==> src/rtl/lsu_ctrl_if.sv <==
// lsu_ctrl_if: bundles the execute-stage request/response signals and the
// memory-side request/response signals of the load/store unit.
//   master modport : the LSU controller (consumes ex_* and mem_ack/mem_rdata,
//                    drives stall, ld_*, err*, mem_* request signals)
//   slave modport  : the surrounding pipeline and memory model
interface lsu_ctrl_if #(
  parameter int unsigned DATA_W = 32,
  parameter int unsigned ADDR_W = 9
);
  localparam int unsigned NB  = DATA_W / 8;
  localparam int unsigned OFS = $clog2(NB);

  // execute-stage request
  logic              ex_valid;
  logic              ex_re;
  logic              ex_we;
  logic [ADDR_W-1:0] ex_addr;
  logic [DATA_W-1:0] ex_wdata;
  logic [1:0]        ex_size;
  logic              ex_unsigned;

  // pipeline-facing results
  logic              stall;
  logic              ld_valid;
  logic [DATA_W-1:0] ld_data;
  logic              err;
  logic [1:0]        err_code;

  // memory port
  logic                  mem_req;
  logic                  mem_we;
  logic [ADDR_W-OFS-1:0] mem_addr;
  logic [DATA_W-1:0]     mem_wdata;
  logic [NB-1:0]         mem_be;
  logic                  mem_ack;
  logic [DATA_W-1:0]     mem_rdata;

  modport master (
    input  ex_valid, ex_re, ex_we, ex_addr, ex_wdata, ex_size, ex_unsigned,
    output stall, ld_valid, ld_data, err, err_code,
    output mem_req, mem_we, mem_addr, mem_wdata, mem_be,
    input  mem_ack, mem_rdata
  );

  modport slave (
    output ex_valid, ex_re, ex_we, ex_addr, ex_wdata, ex_size, ex_unsigned,
    input  stall, ld_valid, ld_data, err, err_code,
    input  mem_req, mem_we, mem_addr, mem_wdata, mem_be,
    output mem_ack, mem_rdata
  );
endinterface

==> src/rtl/lsu_ctrl.sv <==
// lsu_ctrl: single-outstanding load/store controller between the memory
// stage of the pipeline and a word-addressed memory with byte enables.
// Ports:
//   clk   - single clock, rising edge
//   nrst  - asynchronous active-low reset
//   bus   - lsu_ctrl_if.master: ex_* request in; stall, ld_valid/ld_data,
//           err/err_code out; mem_req/we/addr/wdata/be out, mem_ack/rdata in
// stall and err are combinational (they answer the request in its own cycle);
// the mem_* request signals are decoded from captured registers and the state.
module lsu_ctrl #(
  parameter int unsigned DATA_W   = 32,
  parameter int unsigned ADDR_W   = 9,
  parameter int unsigned MAX_WAIT = 15
) (
  input  logic       clk,
  input  logic       nrst,
  lsu_ctrl_if.master bus
);

  localparam int unsigned NB        = DATA_W / 8;
  localparam int unsigned OFS       = $clog2(NB);
  localparam int unsigned WA_W      = ADDR_W - OFS;
  localparam bit          HAS_DWORD = (DATA_W == 64);

  typedef enum logic [1:0] {
    ST_IDLE = 2'd0,
    ST_BUSY = 2'd1,
    ST_DONE = 2'd2
  } state_e;

  state_e state_q, state_d;

  // captured operation
  logic [ADDR_W-1:0] addr_q;
  logic [1:0]        size_q;
  logic              uns_q;
  logic              we_q;
  logic [DATA_W-1:0] data_q;
  logic [DATA_W-1:0] ld_data_q;
  logic [7:0]        wait_cnt_q;

  // request decode
  logic op_c;
  logic illegal_c;
  logic misalign_c;

  // FSM outputs
  logic       accept_c;
  logic       ack_c;
  logic       stall_c;
  logic       err_c;
  logic [1:0] err_code_c;
  logic       mem_req_c;
  logic       ld_valid_c;
  logic       timed_out_c;

  // lane datapath
  logic [OFS-1:0]    off_c;
  int unsigned       sz_mask_c;
  logic [NB-1:0]     be_base_c;
  logic [NB-1:0]     be_c;
  logic [DATA_W-1:0] wrep_c;
  logic [DATA_W-1:0] shifted_c;
  logic              sgn_c;
  logic [DATA_W-1:0] ld_ext_c;

  // Request classification; held inactive while in reset so stall/err stay 0.
  always_comb begin
    op_c       = nrst && bus.ex_valid && (bus.ex_re || bus.ex_we);
    illegal_c  = (bus.ex_re && bus.ex_we) || ((bus.ex_size == 2'd3) && !HAS_DWORD);
    misalign_c = 1'b0;
    case (bus.ex_size)
      2'd0:    misalign_c = 1'b0;
      2'd1:    misalign_c = bus.ex_addr[0];
      2'd2:    misalign_c = |bus.ex_addr[1:0];
      default: misalign_c = |bus.ex_addr[2:0];
    endcase
  end

  // A counter value of MAX_WAIT is only reachable through the no-ack path,
  // so in DONE it marks a timed-out transfer.
  assign timed_out_c = (wait_cnt_q == 8'(MAX_WAIT));

  // State register
  always_ff @(posedge clk or negedge nrst) begin
    if (!nrst) state_q <= ST_IDLE;
    else       state_q <= state_d;
  end

  // Next state and control outputs
  always_comb begin
    state_d    = state_q;
    accept_c   = 1'b0;
    ack_c      = 1'b0;
    stall_c    = 1'b0;
    err_c      = 1'b0;
    err_code_c = 2'b00;
    mem_req_c  = 1'b0;
    ld_valid_c = 1'b0;
    case (state_q)
      ST_IDLE: begin
        if (op_c) begin
          if (illegal_c) begin
            err_c      = 1'b1;
            err_code_c = 2'b11;
          end else if (misalign_c) begin
            err_c      = 1'b1;
            err_code_c = 2'b01;
          end else begin
            accept_c = 1'b1;
            stall_c  = 1'b1;
            state_d  = ST_BUSY;
          end
        end
      end
      ST_BUSY: begin
        stall_c   = 1'b1;
        mem_req_c = 1'b1;
        // ack on the final allowed cycle still wins over the timeout
        if (bus.mem_ack) begin
          ack_c   = 1'b1;
          state_d = ST_DONE;
        end else if (wait_cnt_q == 8'(MAX_WAIT - 1)) begin
          state_d = ST_DONE;
        end
      end
      ST_DONE: begin
        if (timed_out_c) begin
          err_c      = 1'b1;
          err_code_c = 2'b10;
        end else begin
          ld_valid_c = !we_q;
        end
        state_d = ST_IDLE;
      end
      default: state_d = ST_IDLE;
    endcase
  end

  // Operation capture, wait counter and load result
  always_ff @(posedge clk or negedge nrst) begin
    if (!nrst) begin
      addr_q     <= '0;
      size_q     <= 2'd0;
      uns_q      <= 1'b0;
      we_q       <= 1'b0;
      data_q     <= '0;
      wait_cnt_q <= 8'd0;
      ld_data_q  <= '0;
    end else begin
      if (accept_c) begin
        addr_q     <= bus.ex_addr;
        size_q     <= bus.ex_size;
        uns_q      <= bus.ex_unsigned;
        we_q       <= bus.ex_we;
        data_q     <= bus.ex_wdata;
        wait_cnt_q <= 8'd0;
      end else if ((state_q == ST_BUSY) && !bus.mem_ack) begin
        wait_cnt_q <= wait_cnt_q + 8'd1;
      end
      if (ack_c && !we_q) begin
        ld_data_q <= ld_ext_c;
      end
    end
  end

  // Byte-lane steering: enables, store replication, load alignment/extension.
  // sz_mask_c is (access bytes - 1).
  always_comb begin
    off_c     = addr_q[OFS-1:0];
    sz_mask_c = (32'd1 << size_q) - 32'd1;
    be_base_c = '0;
    wrep_c    = '0;
    ld_ext_c  = '0;
    sgn_c     = 1'b0;
    shifted_c = bus.mem_rdata >> {off_c, 3'b000};
    for (int unsigned i = 0; i < NB; i++) begin
      be_base_c[i]     = (i <= sz_mask_c);
      wrep_c[8*i +: 8] = data_q[8*(i & sz_mask_c) +: 8];
      if (i == sz_mask_c) sgn_c = shifted_c[8*i+7];
    end
    for (int unsigned i = 0; i < NB; i++) begin
      ld_ext_c[8*i +: 8] = (i <= sz_mask_c) ? shifted_c[8*i +: 8]
                                            : {8{sgn_c & ~uns_q}};
    end
    be_c = be_base_c << off_c;
  end

  assign bus.stall     = stall_c;
  assign bus.err       = err_c;
  assign bus.err_code  = err_code_c;
  assign bus.ld_valid  = ld_valid_c;
  assign bus.ld_data   = ld_data_q;
  assign bus.mem_req   = mem_req_c;
  // request fields read as zero outside BUSY
  assign bus.mem_we    = mem_req_c & we_q;
  assign bus.mem_addr  = mem_req_c ? addr_q[ADDR_W-1:OFS] : WA_W'(0);
  assign bus.mem_be    = mem_req_c ? be_c : NB'(0);
  assign bus.mem_wdata = mem_req_c ? wrep_c : DATA_W'(0);

endmodule

==> src/flat_wrapper.sv <==
// flat-port wrapper written by rule: the top's interface ports become plain ports
module lsu_ctrl_flat 
#(
  parameter int unsigned DATA_W   = 32,
  parameter int unsigned ADDR_W   = 9,
  parameter int unsigned MAX_WAIT = 15
)
  (clk, nrst, bus_ex_valid, bus_ex_re, bus_ex_we, bus_ex_addr, bus_ex_wdata, bus_ex_size, bus_ex_unsigned, bus_stall, bus_ld_valid, bus_ld_data, bus_err, bus_err_code, bus_mem_req, bus_mem_we, bus_mem_addr, bus_mem_wdata, bus_mem_be, bus_mem_ack, bus_mem_rdata);
  lsu_ctrl_if #(.DATA_W(DATA_W), .ADDR_W(ADDR_W)) bus_i ();
  input  logic clk;
  input  logic nrst;
  input wire logic [$bits(bus_i.ex_valid)-1:0] bus_ex_valid;
  input wire logic [$bits(bus_i.ex_re)-1:0] bus_ex_re;
  input wire logic [$bits(bus_i.ex_we)-1:0] bus_ex_we;
  input wire logic [$bits(bus_i.ex_addr)-1:0] bus_ex_addr;
  input wire logic [$bits(bus_i.ex_wdata)-1:0] bus_ex_wdata;
  input wire logic [$bits(bus_i.ex_size)-1:0] bus_ex_size;
  input wire logic [$bits(bus_i.ex_unsigned)-1:0] bus_ex_unsigned;
  output wire logic [$bits(bus_i.stall)-1:0] bus_stall;
  output wire logic [$bits(bus_i.ld_valid)-1:0] bus_ld_valid;
  output wire logic [$bits(bus_i.ld_data)-1:0] bus_ld_data;
  output wire logic [$bits(bus_i.err)-1:0] bus_err;
  output wire logic [$bits(bus_i.err_code)-1:0] bus_err_code;
  output wire logic [$bits(bus_i.mem_req)-1:0] bus_mem_req;
  output wire logic [$bits(bus_i.mem_we)-1:0] bus_mem_we;
  output wire logic [$bits(bus_i.mem_addr)-1:0] bus_mem_addr;
  output wire logic [$bits(bus_i.mem_wdata)-1:0] bus_mem_wdata;
  output wire logic [$bits(bus_i.mem_be)-1:0] bus_mem_be;
  input wire logic [$bits(bus_i.mem_ack)-1:0] bus_mem_ack;
  input wire logic [$bits(bus_i.mem_rdata)-1:0] bus_mem_rdata;
  assign bus_i.ex_valid = bus_ex_valid;
  assign bus_i.ex_re = bus_ex_re;
  assign bus_i.ex_we = bus_ex_we;
  assign bus_i.ex_addr = bus_ex_addr;
  assign bus_i.ex_wdata = bus_ex_wdata;
  assign bus_i.ex_size = bus_ex_size;
  assign bus_i.ex_unsigned = bus_ex_unsigned;
  assign bus_stall = bus_i.stall;
  assign bus_ld_valid = bus_i.ld_valid;
  assign bus_ld_data = bus_i.ld_data;
  assign bus_err = bus_i.err;
  assign bus_err_code = bus_i.err_code;
  assign bus_mem_req = bus_i.mem_req;
  assign bus_mem_we = bus_i.mem_we;
  assign bus_mem_addr = bus_i.mem_addr;
  assign bus_mem_wdata = bus_i.mem_wdata;
  assign bus_mem_be = bus_i.mem_be;
  assign bus_i.mem_ack = bus_mem_ack;
  assign bus_i.mem_rdata = bus_mem_rdata;
  lsu_ctrl #(.DATA_W(DATA_W), .ADDR_W(ADDR_W), .MAX_WAIT(MAX_WAIT)) u_core (.clk(clk), .nrst(nrst), .bus(bus_i));
endmodule
==> config.mk <==
export PLATFORM = ihp-sg13g2
export DESIGN_NAME = lsu_ctrl_flat
export DESIGN_NICKNAME = d
export VERILOG_FILES = /design/src/rtl/lsu_ctrl_if.sv /design/src/rtl/lsu_ctrl.sv /design/src/flat_wrapper.sv
export SDC_FILE = /design/constraint.sdc
export NUM_CORES = 1
export LEC_CHECK = 0
export ABC_AREA = 1
export BUFFER_PORTS_ARGS = -buffer_cell sg13g2_buf_2
export CAP_MARGIN = 20
export CORE_MARGIN = 25
export CORE_UTILIZATION = 57
export DETAILED_ROUTE_END_ITERATION = 12
export PLACE_DENSITY = 0.94
export SYNTH_ARGS = -nofsm -noshare
export SYNTH_HDL_FRONTEND = slang
export SYNTH_SLANG_ARGS = --single-unit
==> constraint.sdc <==
create_clock -name clk -period 2.5 [get_ports clk]
set_input_delay 0.375 -clock clk [delete_from_list [all_inputs] [get_ports clk]]
set_output_delay 0.375 -clock clk [all_outputs]
set_load 0.005 [all_outputs]
==> flow_metrics.env, run 1 <==
export IMPL_layout_common_cells="buf_2 (166), dfrbpq_1 (87), a21oi_1 (77)"
export IMPL_clk_path_buf_depth=2
export IMPL_dr_pass1_iters=4
export IMPL_swShare_pct=25.3
export IMPL_dr_total_vias=4745
export IMPL_max_stage_delay_ns=0.28
export IMPL_initial_utilization_pct=58.0
export IMPL_max_freq_ghz=0.498
export IMPL_synth_cell_type_count=28
export IMPL_fin_util_pct=71.1
export IMPL_initialDrtViolationCount=324
export IMPL_path_max_fanout=8
export IMPL_io_pins=164
export IMPL_holdBufCountCts=0
export IMPL_cts_sinks=87
export IMPL_crit_required_ns=2.12
export IMPL_startpoint_type="flip-flop"
export IMPL_synth_area_per_cell_um2=15.3
export IMPL_cts_setup_buffers=0
export IMPL_total_power_mw=4.67
export IMPL_comb_power_share_pct=24.1
export IMPL_place_gp_congestion=0.604
export IMPL_drcViolationCount=0
export IMPL_cap_violations=0
export IMPL_seqPwrFrac_pct=57.7
export IMPL_syn2layout_area_growth_pct=22.6
export IMPL_clkPwrFrac_pct=18.2
export IMPL_fin_nets=849
export IMPL_placed_area_um2=10000
export IMPL_power_density_nw_per_um2=445
export IMPL_leakage_nw=339
export IMPL_antenna_cells=0
export IMPL_cts_resized=0
export IMPL_drive_gt1_share_pct=24.9
export IMPL_finalSetupViolCount=0
export IMPL_cp_arrival_ns=1.63
export IMPL_timing_setup_tns_ns=0
export IMPL_cp_top_family="buffers and inverters"
export IMPL_syn_nets=643
export IMPL_critPathCaptureType="primary output"
export IMPL_relSlewSlack_pct=84.4
export IMPL_min_period_ns=2.01
export IMPL_hpwl_mm=18.7
export IMPL_antenna_left=0
export IMPL_cp_cell_sequence="inv_4, nor2_1, inv_1, buf_1, buf_1, nor2b_1, buf_2"
export IMPL_grt_pass1_vias=4716
export IMPL_cpMaxStageDelayCell="nor2_1"
export IMPL_r2r_setup_slack_ns=0.75
export IMPL_clkSlewWorstSetupHoldPaths_ns=0.03
export IMPL_status="finished with violations"
export IMPL_die_w_um=173
export IMPL_skew_ns=0.00706
export IMPL_ir_drop_mv=6.19
export IMPL_place_ws_ns=0.765
export IMPL_cts_root_buf="buf_4"
export IMPL_worst_pin_slew_ns=0.390
export IMPL_grt_max_degree=17
export IMPL_dieArea_um2=29800
export IMPL_synth_main_ff_cell="dfrbpq_1"
export IMPL_p_int_mw=3.49
export IMPL_syn_area_um2=8560
export IMPL_core_area_um2=14700
export IMPL_wl_mm=22.5
export IMPL_grt_pass1_wl_mm=33.5
export IMPL_netlist_instances=561
export IMPL_finalWorstSetupSlack_ns=0.493
export IMPL_fillerInstances=687
export IMPL_fin_area_um2=10500
export IMPL_ys_ff_latch=87
export IMPL_rsz0062_at_grt="no"
export IMPL_cts_tree="done"
export IMPL_min_period_over_period_pct=80.3
export IMPL_clock_latency_ns=0.33
export IMPL_grt_overflow_total=0
export IMPL_hold_path_class="primary input to flip-flop"
export IMPL_rows=32
export IMPL_critPathKind="flip-flop to primary output"
export IMPL_switchingPower_mw=1.18
export IMPL_htree_num_levels=4
export IMPL_nWellTaps=0
export IMPL_antenna_found_initial=0
export IMPL_cpMostUsedCell="buf_1"
export IMPL_slew_violations=0
export IMPL_yosys_warnings=1
export IMPL_holdWs_ns=0.226
export IMPL_drv_fanout=1
export IMPL_io_buffers=163
export IMPL_avgRoutedWirePerCell_um=29.1
export IMPL_mostFrequentLayoutCell="buf_2"
export IMPL_grt_use_total_pct=10.2
export IMPL_cts_buffers=17
export IMPL_placedCellCount=748
export IMPL_violations="max-fanout violations"
export IMPL_fin_cells=774
export IMPL_final_hold_violation_count=0
export IMPL_cp_num_buf_inv=5
export IMPL_die_h_um=173
export IMPL_avgViaCountPerCell=6.13
export IMPL_seq_area_frac_synth_pct=49.8
==> path summary, 6_finish.rpt <==
check | start | to | cells after the start
worst max-delay path | u_core.state_q[0]$_DFFE_PN0P_ | bus_mem_addr[6] | 7
worst min register to register | u_core.bus.ld_data[31]$_DFFE_PN0P_ | u_core.bus.ld_data[31]$_DFFE_PN0P_ | 2
min in group asynchronous | nrst | u_core.data_q[21]$_DFFE_PN0P_ | 1
max in group asynchronous | nrst | u_core.bus.ld_data[31]$_DFFE_PN0P_ | 5
worst max register to register | u_core.state_q[0]$_DFFE_PN0P_ | u_core.wait_cnt_q[5]$_DFFE_PN0P_ | 10
worst min-delay path | bus_ex_wdata[5] | u_core.data_q[5]$_DFFE_PN0P_ | 3
==> registers in the layout, indices dropped and copies added, names as in the netlist <==
signal and flops:
u_core.data_q 32, u_core.uns_q 1, u_core.bus.ld_data 32, u_core.state_q 2, u_core.addr_q 9, u_core.size_q 2
u_core.we_q 1, u_core.wait_cnt_q 8
==> final cells by class <==
cell class / instances / area, um^2 / area share [%]
Multi-Input combinational cell: 369 / 3470 / 33.1
Clock buffer: 17 / 392 / 3.74
Timing Repair Buffer: 227 / 1950 / 18.6
Clock inverter: 9 / 49.0 / 0.467
Sequential cell: 87 / 4260 / 40.6
Inverter: 65 / 365 / 3.48
==> metal layers <==
metal	wire, um	GRT usage [%]	vias to the layer above
Metal5	5	0	-
Metal4	1080	0.230	2
Metal3	11000	16.9	208
Metal2	10500	24.3	2202
Metal1	-	-	2333
==> worst reg2reg max path, stage delays in order (launching register included) <==
cell,delay (ns)
dfrbpq_1,0.21
inv_4,0.04
nor2_1,0.28
inv_1,0.19
buf_1,0.18
buf_1,0.17
nor2_2,0.17
inv_1,0.12
nand2_2,0.11
a21oi_1,0.09
nor2_1,0.07
==> cell families after synthesis <==
logic type,Yosys count,synth area share (%)
and+or+nand+nor,190,17.5
xor gates and xnor gates,2,0.339
DFF,87,49.8
buffers and inverters,105,9.63
AOI/OAI and AO/OA,146,16.1
muxes,31,6.57
==> cells in the mapped netlist, drive strengths merged, types with 2 or more instances <==
library cell	count	area, um^2
dfrbpq	87	4260
nand3	19	172
nor2b	9	81.6
a22oi	26	282
nor3	3	27.2
buf	40	459
nand2	76	559
a21oi	78	713
nand2b	10	90.7
nor2	67	494
nand4	2	21.8
nor4	3	43.5
inv	65	365
o21ai	41	372
mux2	31	562
==> power groups by stage <==
stage | Combinational [mW] | Sequential (mW) | Clock [mW]
6_report | 1.13 | 2.69 | 0.852
5_1_grt | 1.25 | 2.73 | 0.909
4_1_cts | 1.12 | 2.69 | 0.859
3_3_place_gp | 1.06 | 2.69 | 0
2_1_floorplan | 0.654 | 2.65 | 0
3_5_place_dp | 1.11 | 2.71 | 0
Power figures use the tool's default switching activity.
==> run 2, diff against run 1 <==
- CORE_UTILIZATION: 57 -> 53
- PLACE_DENSITY: 0.94 -> 0.89
- clock period: 2.5 -> 1.88 ns (I/O delays scaled with it)
==> run 2 against run 1 <==
  * The flow still finishes with violations (max-fanout violations)
  * Global-route usage down 0.79 points
  * First-iteration DRC count down 21%
  * Flip-flop and latch count stayed put
  * Sequential share of layout area down 0.091 points
  * Non-clock buffer count grew 2
  * Power rose by 32%
  * Routed wire length shrank 2.6%
  * Register-to-register slack worse by 0.23 ns
  * Clock skew is 0.0025 ns lower
  * Count of clock-buffer cells in the layout unchanged
  * Critical path type unchanged
  * Critical endpoint is now bus_mem_wdata[29]
==> flow_metrics.env, run 2 (synthesis results as in run 1) <==
export IMPL_grt_pass1_wl_mm=32.7
export IMPL_critPathCaptureType="primary output"
export IMPL_dr_total_vias=4634
export IMPL_cts_resized=0
export IMPL_fin_nets=851
export IMPL_rows=33
export IMPL_leakage_nw=404
export IMPL_initialDrtViolationCount=257
export IMPL_clock_latency_ns=0.34
export IMPL_relSlewSlack_pct=85.0
export IMPL_hpwl_mm=18.6
export IMPL_hold_path_class="primary input to flip-flop"
export IMPL_io_pins=164
export IMPL_power_density_nw_per_um2=588
export IMPL_placedCellCount=750
export IMPL_cts_root_buf="buf_4"
export IMPL_ir_drop_mv=13.7
export IMPL_worst_pin_slew_ns=0.375
export IMPL_min_period_over_period_pct=91.8
export IMPL_wl_mm=22.0
export IMPL_r2r_start="u_core.addr_q[1]$_DFFE_PN0P_"
export IMPL_wl_metal2_mm=10.7
export IMPL_grt_use_total_pct=9.36
export IMPL_wl_metal4_um=750
export IMPL_rsz0062_at_grt="no"
export IMPL_critPathKind="flip-flop to primary output"
export IMPL_grt_max_degree=17
export IMPL_slew_violations=0
export IMPL_timing_setup_tns_ns=0
export IMPL_holdWs_ns=0.125
export IMPL_htree_num_levels=4
export IMPL_grt_pass1_vias=4648
export IMPL_hold_start="bus_ex_unsigned"
export IMPL_antenna_left=0
export IMPL_crit_required_ns=1.60
export IMPL_max_freq_ghz=0.579
export IMPL_cts_buffers=17
export IMPL_cts_tree="done"
export IMPL_die_w_um=177
export IMPL_place_gp_congestion=0.621
export IMPL_cts_setup_buffers=0
export IMPL_drv_fanout=1
export IMPL_antenna_cells=0
export IMPL_drive_gt1_share_pct=25.1
export IMPL_violations="max-fanout violations"
export IMPL_avgRoutedWirePerCell_um=28.3
export IMPL_wl_metal3_mm=10.5
export IMPL_cp_arrival_ns=1.44
export IMPL_mostFrequentLayoutCell="buf_2"
export IMPL_cts_sinks=87
export IMPL_clkSlewWorstSetupHoldPaths_ns=0.04
export IMPL_r2r_end="u_core.bus.ld_data[16]$_DFFE_PN0P_"
export IMPL_startpoint_type="flip-flop"
export IMPL_io_buffers=163
export IMPL_dieArea_um2=31400
export IMPL_grt_overflow_total=0
export IMPL_holdBufCountCts=0
export IMPL_status="finished with violations"
export IMPL_die_h_um=177
export IMPL_skew_ns=0.00455
export IMPL_dr_pass1_iters=4
export IMPL_nWellTaps=0
export IMPL_r2r_setup_slack_ns=0.52
export IMPL_clk_path_buf_depth=2
export IMPL_core_area_um2=15700
export IMPL_syn2layout_area_growth_pct=22.8
export IMPL_initial_utilization_pct=54.3
export IMPL_crit_end="bus_mem_wdata[29]"
export IMPL_fin_cells=776
export IMPL_path_max_fanout=8
export IMPL_finalSetupViolCount=0
export IMPL_min_period_ns=1.73
export IMPL_drcViolationCount=0
export IMPL_layout_common_cells="buf_2 (167), dfrbpq_1 (87), a21oi_1 (77)"
export IMPL_cap_violations=0
export IMPL_crit_start="u_core.size_q[1]$_DFFE_PN0P_"
export IMPL_final_hold_violation_count=0
export IMPL_antenna_found_initial=0
export IMPL_worst_r2r_path_depth=7
export IMPL_avgViaCountPerCell=5.97
[run 2: cell types whose count changed in the layout (fill, tap and decap cells not counted), sizes merged]
cell	delta
buf	+2
[run 2: worst min-delay path by stage]
stage                                       end  slack [ns]  cells after the start
2_1_floorplan  u_core.wait_cnt_q[3]$_DFFE_PN0P_        0.26                      2
3_3_place_gp   u_core.wait_cnt_q[3]$_DFFE_PN0P_        0.27                      2
3_5_place_dp   u_core.wait_cnt_q[3]$_DFFE_PN0P_        0.28                      2
4_1_cts            u_core.data_q[5]$_DFFE_PN0P_        0.10                      3
5_1_grt            u_core.data_q[5]$_DFFE_PN0P_         0.1                      3
6_report               u_core.uns_q$_DFFE_PN0P_        0.13                      3
[run 2: routing by layer]
metal	up-vias	part of all wire, %	GRT usage, %
Metal4	2	3.4	0.0717
Metal5	-	0.0046	0
Metal2	2129	49	22.3
Metal1	2341	-	-
Metal3	162	48	15.7
[run 2: layout make-up]
| class | count | area [um^2] |
|---|---|---|
| Clock inverter | 9 | 49.0 |
| Inverter | 65 | 365 |
| Clock buffer | 17 | 392 |
| Timing Repair Buffer | 229 | 1970 |
| Fill cell | 752 | 5230 |
| Multi-Input combinational cell | 369 | 3470 |
| Sequential cell | 87 | 4260 |
[run 2: power breakdown]
group	internal, mW	switching [mW]
logic	0.648	0.814
registers	3.34	0.252
clock network	0.656	0.470
[run 2: critical path, cell delays in order, from the launching register on]
cell and delay (ns):
dfrbpq_1 0.24, inv_1 0.17, buf_1 0.18, buf_1 0.20, o21ai_1 0.11, a21oi_1 0.10
buf_2 0.11
[run 2: stage by stage]
step	power, mW	cell area (um^2)	setup WS (ns)	util [%]
detailed placement	5.07	10100	0.404	64.0
CTS	6.21	10500	0.141	66.8
global placement	5.00	10100	0.462	64.0
floorplan	4.40	8560	0.721	-
global route	6.50	10500	0.0252	66.8
finish	6.18	10500	0.153	66.8
==> run 3, diff against run 2 <==
--- a/config.mk
+++ b/config.mk
@@ -9,4 +9,5 @@
 export BUFFER_PORTS_ARGS = -buffer_cell sg13g2_buf_2
 export CAP_MARGIN = 20
+export CORE_ASPECT_RATIO = 0.6
 export CORE_MARGIN = 25
 export CORE_UTILIZATION = 53
==> constraint.sdc (replaced) <==
create_clock -name clk -period 1.88 [get_ports clk]
set_input_delay 0.094 -clock clk [delete_from_list [all_inputs] [get_ports clk]]
set_output_delay 0.094 -clock clk [all_outputs]
set_load 0.005 [all_outputs]
==> run 3 against run 2 <==
  * The run still ends with max-fanout violations unresolved
  * Die area up 1.3%
  * Utilization up 8.0 points
  * Combinational power up 9.6%
  * Register-to-register slack worse by 0.05 ns
  * Critical path depth up 1
  * Design area up 9.7%
  * First-iteration DRC count up 70%
  * Critical path type unchanged
  * Largest cell class unchanged
==> flow_metrics.env, run 3 (synthesis results as in run 1) <==
export IMPL_timing_setup_tns_ns=0
export IMPL_final_hold_violation_count=0
export IMPL_min_period_over_period_pct=89.7
export IMPL_rsz0062_at_grt="no"
export IMPL_skew_ns=0.00524
export IMPL_initialDrtViolationCount=437
export IMPL_slew_violations=0
export IMPL_drive_gt1_share_pct=23.5
export IMPL_die_h_um=148
export IMPL_syn2layout_area_growth_pct=34.8
export IMPL_grt_pass1_vias=5103
export IMPL_fin_nets=892
export IMPL_layout_common_cells="buf_2 (164), dfrbpq_1 (87), a21oi_1 (77)"
export IMPL_relSlewSlack_pct=84.1
export IMPL_cts_buffers=17
export IMPL_finalWorstSetupSlack_ns=0.194
export IMPL_io_buffers=163
export IMPL_htree_num_levels=4
export IMPL_cp_top_family="buffers and inverters"
export IMPL_grt_pass1_wl_mm=37.8
export IMPL_cp_arrival_ns=1.59
export IMPL_avgRoutedWirePerCell_um=31.3
export IMPL_nWellTaps=0
export IMPL_leakage_nw=351
export IMPL_clk_path_buf_depth=2
export IMPL_ir_drop_mv=9.79
export IMPL_mostFrequentLayoutCell="buf_2"
export IMPL_worst_pin_slew_ns=0.398
export IMPL_core_area_um2=15400
export IMPL_place_gp_congestion=0.584
export IMPL_cap_violations=0
export IMPL_cts_resized=0
export IMPL_hold_path_class="primary input to flip-flop"
export IMPL_antenna_left=0
export IMPL_clock_latency_ns=0.30
export IMPL_crit_required_ns=1.79
export IMPL_cp_cell_sequence="nor2_1, inv_1, buf_1, nor2_1, a21oi_1, a21oi_1, buf_2"
export IMPL_status="finished with violations"
export IMPL_avgViaCountPerCell=6.19
export IMPL_violations="max-fanout violations"
export IMPL_drcViolationCount=0
export IMPL_max_stage_delay_ns=0.28
export IMPL_clkSlewWorstSetupHoldPaths_ns=0.03
export IMPL_holdWs_ns=0.00688
export IMPL_wl_mm=25.6
export IMPL_cp_num_buf_inv=3
export IMPL_min_period_ns=1.69
export IMPL_finalSetupViolCount=0
export IMPL_critPathCaptureType="primary output"
export IMPL_holdBufCountCts=41
export IMPL_cts_tree="done"
export IMPL_cts_sinks=87
export IMPL_path_max_fanout=8
export IMPL_critPathKind="flip-flop to primary output"
export IMPL_dieArea_um2=31800
export IMPL_place_ws_ns=0.544
export IMPL_fin_util_pct=74.8
export IMPL_grt_overflow_total=0
export IMPL_dr_pass1_iters=5
export IMPL_io_pins=164
export IMPL_grt_max_degree=17
export IMPL_rows=25
export IMPL_die_w_um=214
export IMPL_max_freq_ghz=0.593
export IMPL_cts_root_buf="buf_8"
export IMPL_antenna_cells=0
export IMPL_power_density_nw_per_um2=615
export IMPL_drv_fanout=1
export IMPL_startpoint_type="flip-flop"
export IMPL_cpMaxStageDelayCell="nor2_1"
export IMPL_antenna_found_initial=0
export IMPL_hpwl_mm=19.4
export IMPL_grt_use_total_pct=10.7
export IMPL_initial_utilization_pct=55.5
export IMPL_cts_setup_buffers=0
export IMPL_dr_total_vias=5055
## run 3: cell type report
cell class	count	area (um^2)
repair buffers	270	2640
multi-input cells	369	3470
clock buffers	17	749
inverters	65	365
flip-flops and latches	87	4260
fillers	623	3890
clock inverters	9	49.0
## run 3: worst paths after layout
check / endpoint / start / cells past startpoint / slack, ns
setup / recovery: bus_mem_wdata[30] / u_core.size_q[1]$_DFFE_PN0P_ / 7 / 0.19
hold / removal: u_core.addr_q[1]$_DFFE_PN0P_ / bus_ex_addr[1] / 3 / 0.007
setup reg to reg: u_core.bus.ld_data[18]$_DFFE_PN0P_ / u_core.addr_q[1]$_DFFE_PN0P_ / 7 / 0.47
hold reg to reg: u_core.bus.ld_data[6]$_DFFE_PN0P_ / u_core.bus.ld_data[6]$_DFFE_PN0P_ / 2 / 0.29
max in group asynchronous: u_core.addr_q[5]$_DFFE_PN0P_ / nrst / 5 / 0.81
min in group asynchronous: u_core.bus.ld_data[18]$_DFFE_PN0P_ / nrst / 1 / 0.06
## run 3: where the power goes
part	internal, mW	total [mW]	switching [mW]
Sequential	3.34	3.61	0.270
Clock	1.29	1.88	0.590
Combinational	0.695	1.60	0.909
## run 3: routing by layer
layer   wire [um]  share of wire (%)  vias to the layer above  GRT usage, %
Metal2      13000                 51                     2353          26.4
Metal5         95               0.37                        -             0
Metal1          -                  -                     2420             -
Metal3      11300                 44                      269          17.0
Metal4       1210                4.7                       13         0.491
## run 3: metrics by stage
stage	instances	power (mW)	instance area, um^2
after floorplan	561	4.40	8560
after global placement	750	5.02	10100
after detailed placement	750	5.10	10100
after CTS	817	7.06	11500
after global routing	817	7.40	11500
final	817	7.09	11500
## run 3: tightest hold or removal path, stage by stage
cell and delay [ns]:
buf_2 0.07, nor2_1 0.06, a21oi_1 0.04
